**config.mk**
```make
export PLATFORM = ihp-sg13g2
export DESIGN_NAME = multiplier_combined_pipe
export DESIGN_NICKNAME = d
export VERILOG_FILES = /design/src/rtl/multiplier_combined_pipe.sv
export SDC_FILE = /design/constraint.sdc
export NUM_CORES = 2
export LEC_CHECK = 0
export BUFFER_PORTS_ARGS = -buffer_cell sg13g2_buf_2
export CELL_PAD_IN_SITES_DETAIL_PLACEMENT = 0
export CELL_PAD_IN_SITES_GLOBAL_PLACEMENT = 1
export CORE_ASPECT_RATIO = 1.1
export CORE_MARGIN = 20
export CORE_UTILIZATION = 40
export CTS_BUF_LIST = sg13g2_buf_4
export CTS_CLUSTER_DIAMETER = 60
export DETAILED_ROUTE_END_ITERATION = 8
export PLACE_DENSITY = 0.74
export SYNTH_ARGS = -nofsm -noshare
export SYNTH_HDL_FRONTEND = slang
export SYNTH_HIERARCHICAL = 1
export SYNTH_SLANG_ARGS = --single-unit
```
**constraint.sdc**
```tcl
create_clock -name clk -period 7.2 [get_ports clk]
set_input_delay 0.36 -clock clk [delete_from_list [all_inputs] [get_ports clk]]
set_output_delay 0.36 -clock clk [all_outputs]
set_load 0.005 [all_outputs]
```
**src/rtl/multiplier_combined_pipe.sv**
```systemverilog
// multiplier_combined_pipe
//   Pipelined multi-mode unsigned multiplier for the combined DSP datapath.
//   mode 0: two independent SUB_A x SUB_B lane products
//           (lane 0 from IN1, lane 1 from IN2).
//   mode 1: one BIG_W x BIG_W product of IN1/IN2 low bits, zero-extended.
//   Every operand set carries its own mode/acc_clr tags, so the mode may
//   change on every cycle without flushing the pipe.
//   Latency is PIPE_STAGES enabled edges.
//   Optional macro MULT_ACC_EN adds an accumulator stage, giving PIPE_STAGES+1.
// Ports
//   clk, reset (async, active high), ena (global clock enable)
//   in_valid, mode, acc_clr, IN1, IN2 : operand set plus its tags
//   out_valid, OUT1                   : product, or accumulator value

// Unsigned A_W x B_W multiplier.
// Operands are split into 9-bit chunks, and the partial products are summed
// with shifts. The true product fits in P_W, so truncating the sum is exact.
module multiplier_combined_pipe_pp #(
  parameter  int A_W = 18,
  parameter  int B_W = 19,
  localparam int P_W = A_W + B_W
) (
  input  logic [A_W-1:0] a,
  input  logic [B_W-1:0] b,
  output logic [P_W-1:0] p
);
  localparam int NA   = (A_W + 8) / 9;
  localparam int NB   = (B_W + 8) / 9;
  localparam int PA_W = NA * 9;
  localparam int PB_W = NB * 9;
  localparam int PADW = PA_W + PB_W;

  logic [PA_W-1:0]         a_pad;
  logic [PB_W-1:0]         b_pad;
  logic [NA*NB-1:0][17:0]  pp;

  assign a_pad = PA_W'(a);
  assign b_pad = PB_W'(b);

  for (genvar i = 0; i < NA; i++) begin : g_a
    for (genvar j = 0; j < NB; j++) begin : g_b
      assign pp[i*NB+j] = 18'(a_pad[9*i +: 9]) * 18'(b_pad[9*j +: 9]);
    end
  end

  always_comb begin
    p = '0;
    for (int i = 0; i < NA; i++)
      for (int j = 0; j < NB; j++)
        p = p + P_W'(PADW'(pp[i*NB+j]) << (9 * (i + j)));
  end
endmodule

module multiplier_combined_pipe #(
  parameter  int SUB_A       = 18,
  parameter  int SUB_B       = 19,
  parameter  int BIG_W       = 27,
  parameter  int PIPE_STAGES = 3,
  localparam int IN_W        = SUB_A + SUB_B,
  localparam int OUT_W       = 2 * IN_W
) (
  input  logic             clk,
  input  logic             reset,
  input  logic             ena,
  input  logic             in_valid,
  input  logic             mode,
  input  logic             acc_clr,
  input  logic [IN_W-1:0]  IN1,
  input  logic [IN_W-1:0]  IN2,
  output logic             out_valid,
  output logic [OUT_W-1:0] OUT1
);
  localparam int NUM_LANES = 2;

  typedef struct packed {
    logic mode;
    logic clr;
  } tag_t;

  typedef logic [NUM_LANES-1:0][IN_W-1:0] lanes_t;

  logic [PIPE_STAGES:1] vld_pipe;
  tag_t [PIPE_STAGES:1] tag_pipe;
  lanes_t               op_q;                  // stage 1: [0]=IN1, [1]=IN2
  lanes_t [PIPE_STAGES:2] res_pipe;

  lanes_t               lane_p;
  logic [2*BIG_W-1:0]   big_p;
  lanes_t               prod;

  // The lane multipliers and the big multiplier share the stage-1 operands.
  // The stage-1 mode tag picks which result enters the product stage.
  for (genvar l = 0; l < NUM_LANES; l++) begin : g_lane
    multiplier_combined_pipe_pp #(.A_W(SUB_A), .B_W(SUB_B)) u_pp (
      .a (op_q[l][SUB_A-1:0]),
      .b (op_q[l][IN_W-1:SUB_A]),
      .p (lane_p[l])
    );
  end

  multiplier_combined_pipe_pp #(.A_W(BIG_W), .B_W(BIG_W)) u_big (
    .a (op_q[0][BIG_W-1:0]),
    .b (op_q[1][BIG_W-1:0]),
    .p (big_p)
  );

  assign prod = tag_pipe[1].mode ? lanes_t'(OUT_W'(big_p)) : lane_p;

  always_ff @(posedge clk or posedge reset) begin
    if (reset) begin
      vld_pipe <= '0;
      tag_pipe <= '0;
      op_q     <= '0;
      res_pipe <= '0;
    end else if (ena) begin
      vld_pipe[1] <= in_valid;
      tag_pipe[1] <= {mode, acc_clr};
      op_q        <= {IN2, IN1};
      res_pipe[2] <= prod;
      for (int s = 2; s <= PIPE_STAGES; s++) begin
        vld_pipe[s] <= vld_pipe[s-1];
        tag_pipe[s] <= tag_pipe[s-1];
      end
      for (int s = 3; s <= PIPE_STAGES; s++)
        res_pipe[s] <= res_pipe[s-1];
    end
  end

`ifdef MULT_ACC_EN
  lanes_t acc_q;
  lanes_t acc_sum;
  logic   acc_vld;

  // In mode 1 the full word wraps modulo 2^OUT_W.
  // In mode 0 each lane wraps on its own.
  // The layout is shared, so a mode change simply reinterprets acc_q.
  always_comb begin
    acc_sum = '0;
    if (tag_pipe[PIPE_STAGES].mode)
      acc_sum = acc_q + res_pipe[PIPE_STAGES];
    else
      for (int l = 0; l < NUM_LANES; l++)
        acc_sum[l] = acc_q[l] + res_pipe[PIPE_STAGES][l];
  end

  always_ff @(posedge clk or posedge reset) begin
    if (reset) begin
      acc_q   <= '0;
      acc_vld <= 1'b0;
    end else if (ena) begin
      acc_vld <= vld_pipe[PIPE_STAGES];
      if (vld_pipe[PIPE_STAGES])
        acc_q <= tag_pipe[PIPE_STAGES].clr ? res_pipe[PIPE_STAGES] : acc_sum;
    end
  end

  assign out_valid = acc_vld;
  assign OUT1      = acc_q;
`else
  assign out_valid = vld_pipe[PIPE_STAGES];
  assign OUT1      = res_pipe[PIPE_STAGES];

  // Without the accumulator, the late tags and the clear bit have no consumer.
  logic unused_tags;
  assign unused_tags = ^{tag_pipe[PIPE_STAGES:2], tag_pipe[1].clr};
`endif
endmodule

```
==> results.cfg <==
[sta]
min_period_ps = 7210
max_freq_mhz = 139
worstMarginPinSlew_ps = 571
finalClockSkew_ps = 63.2
drv_fanout = 0
period_share_pct = 100
relSlewSlack_pct = 77.2
grt_setup_unrepaired = true
holdWs_ps = 86.9
setup_ws_ps = -10.2
setup_viol = 1
finalMaxSlewViolations = 0
hold_viol_final = 0

[worst_setup_path]
reg2reg_depth = 57
path_max_fanout = 8
crit_family = compound AO/OA/AOI/OAI gates
r2r_slack_ps = -10
rr_startpoint = op_q[47]$_DFFE_PP0P_
cp_slowest_cell = or4_1
rr_endpoint = res_pipe[45]$_DFFE_PP0P_
critPathKind = reg -> reg
cp_common_cell = o21ai_1
end_kind = register
required_ps = 7650
crit_buf_inv = 14
start_kind = register
arrival_ps = 7660
max_stage_delay_ps = 260

[run]
max-cap-violations = 0

[finish]
syn_to_final_growth_pct = 6.01
nFillCells = 23600
drive_gt1_share_pct = 4.75
fin_nets = 14300
finalNonFillerCells = 14300
diodes = 0

[drt]
vias_per_cell = 6.16
final_antenna_net_count = 0
vias = 88100
drtPass1Iterations = 5
finalWirelength_um = 365000
avgRoutedWirePerCell_um = 25.6
drc = 0
drt-initial-drc-count = 5228

[synthesis]
synth_compound_area_share_pct = 19.2
yosys.area_share.simple_pct = 32.1
synth_area_mm2 = 0.144
syn-instance-count = 13200
avgSynthCellArea_um2 = 10.9
synth_xor_area_share_pct = 25.8
synth_cell_types = 38
ys_warn_count = 6
ys_seq_elements = 226
synth_comb_area_leader = simple AND/OR/NAND/NOR gates
syn_nets = 13300
synth_seq_area_share_pct = 7.69
synth_mux_area_share_pct = 4.61
synth_top_flop_cell = dfrbpq_1

[worst_hold_path]
min_path_type = in -> reg
min-delay-start = IN2[0]
hold_depth = 2
holdPathEnd = op_q[37]$_DFFE_PP0P_

[status]
status = finished with violations
violations = negative setup slack

[clock_tree]
cts_buffer_depth = 3
root_buffer = buf_4
clkTransAtPathRegs_ps = 60
cts_tree = built
htree_levels = 3
cts.sinks = 226
clk_latency_ps = 560
numCtsBuffers = 49

[die]
tap_cells = 0
start_util_pct = 40.4
design.portCount = 155
rows = 165
dieHeight_um = 669
dieWidth_um = 612
dieArea_mm2 = 0.409
core_mm2 = 0.357

[global_routing]
grt_pass1_vias = 81500
grt_start_max_net_pins = 9
grtUsageTotal_pct = 11.0
grt_pass1_wl_um = 545000
antenna_found_initial = 6
grt.overflow.total = 0

[place]
gp_congestion = 0.504
port-buffer-count = 153
placedCellCount = 14000
place_hpwl_um = 311000
==> cell usage in the layout (no fill, tap or decap), drive strengths merged, types with 85 or more instances in the layout <==
cell and n:
a21o 238, a21oi 819, a221oi 208, a22oi 293
and2 475, and3 85, buf 2365, dfrbpq 226
inv 421, mux2 366, nand2 2170, nand2b 360
nand3 226, nand4 185, nor2 951, nor2b 230
nor3 228, o21ai 1184, or2 362, xnor2 1845
xor2 717
==> cell usage after synthesis, types with 21 or more instances <==
cell	count	area share, %
nand3_1	226	1.4
xor2_1	717	7.2
nor2_1	945	4.8
or3_1	59	0.52
inv_1	395	1.5
nand4_1	185	1.4
a22oi_1	293	2.2
and3_1	85	0.75
nand2_1	2158	11
buf_4	126	1.3
and2_1	475	3.0
nor2b_1	230	1.4
nand2b_1	360	2.3
mux2_1	366	4.6
buf_2	176	1.1
buf_8	69	1.1
o21ai_1	1184	7.5
nor3_1	220	1.4
a21oi_2	34	0.34
nand3b_1	63	0.56
buf_16	21	0.66
dfrbpq_1	226	7.7
xnor2_1	1845	19
buf_1	968	4.9
a221oi_1	208	2.1
a21o_1	238	2.1
a21oi_1	785	4.9
and4_1	40	0.40
nor4_1	74	0.56
or2_1	362	2.3
==> per-layer routing <==
layer   track usage, %  wire length, µm  vias to the layer above
Metal1               -                -                    45600
Metal4           0.443            21700                       29
Metal5          0.0140              342                        -
Metal3            17.7           158000                     2478
Metal2            26.9           185000                    40000
==> area by class of cell <==
| class | count | area (µm²) | area share [%] |
|---|---|---|---|
| clock buffer | 49 | 711 | 0.466 |
| clock inverter | 22 | 230 | 0.151 |
| inverter | 399 | 2180 | 1.43 |
| multi-input combinational | 11200 | 118000 | 77.2 |
| sequential | 226 | 11100 | 7.27 |
| timing repair buffer | 2391 | 20500 | 13.5 |
==> worst max-delay path by stage <==
stage	start	to	slack, ps	cells after the start
after floorplan	op_q[46]$_DFFE_PP0P_	res_pipe[45]$_DFFE_PP0P_	510	58
after global placement	op_q[10]$_DFFE_PP0P_	res_pipe[45]$_DFFE_PP0P_	60	53
after detailed placement	op_q[47]$_DFFE_PP0P_	res_pipe[49]$_DFFE_PP0P_	-10	54
after CTS	op_q[47]$_DFFE_PP0P_	res_pipe[49]$_DFFE_PP0P_	-0.6	54
after global routing	op_q[47]$_DFFE_PP0P_	res_pipe[45]$_DFFE_PP0P_	-600	56
final	op_q[47]$_DFFE_PP0P_	res_pipe[45]$_DFFE_PP0P_	-10	57
==> repair_timing <==
item,4_1_cts,5_1_grt
setup buffers,9,111
setup endpoints to repair,7,27
hold endpoints to repair,65,11
hold buffers,64,11
resized for setup,2,88
pin swaps,10,147
==> sequential cells by signal, indices dropped and copies added (netlist names) <==
name / flops
op_q: 74
OUT1: 74
vld_pipe: 3
res_pipe: 74
tag_pipe: 1
==> per-stage QoR <==
step	util [%]	setup slack (ps)	instance area, µm²	setup TNS (ps)
2_1_floorplan	-	509	144000	0
3_3_place_gp	41.8	64.5	149000	0
3_5_place_dp	41.8	-12.0	149000	-22.1
4_1_cts	42.4	-0.573	151000	-0.573
5_1_grt	42.8	-605	153000	-5540
6_report	42.8	-10.2	153000	-10.2
==> cell families after synthesis <==
| kind of cell | count (synthesis) |
|---|---|
| muxes | 366 |
| DFF | 226 |
| xor gates and xnor gates | 2562 |
| and+or+nand+nor | 5530 |
| buffers and inverters | 1759 |
| AOI/OAI and AO/OA | 2742 |
Power is not shown: default switching activity piles up to over one toggle a cycle in this logic, so the estimate is an artifact.
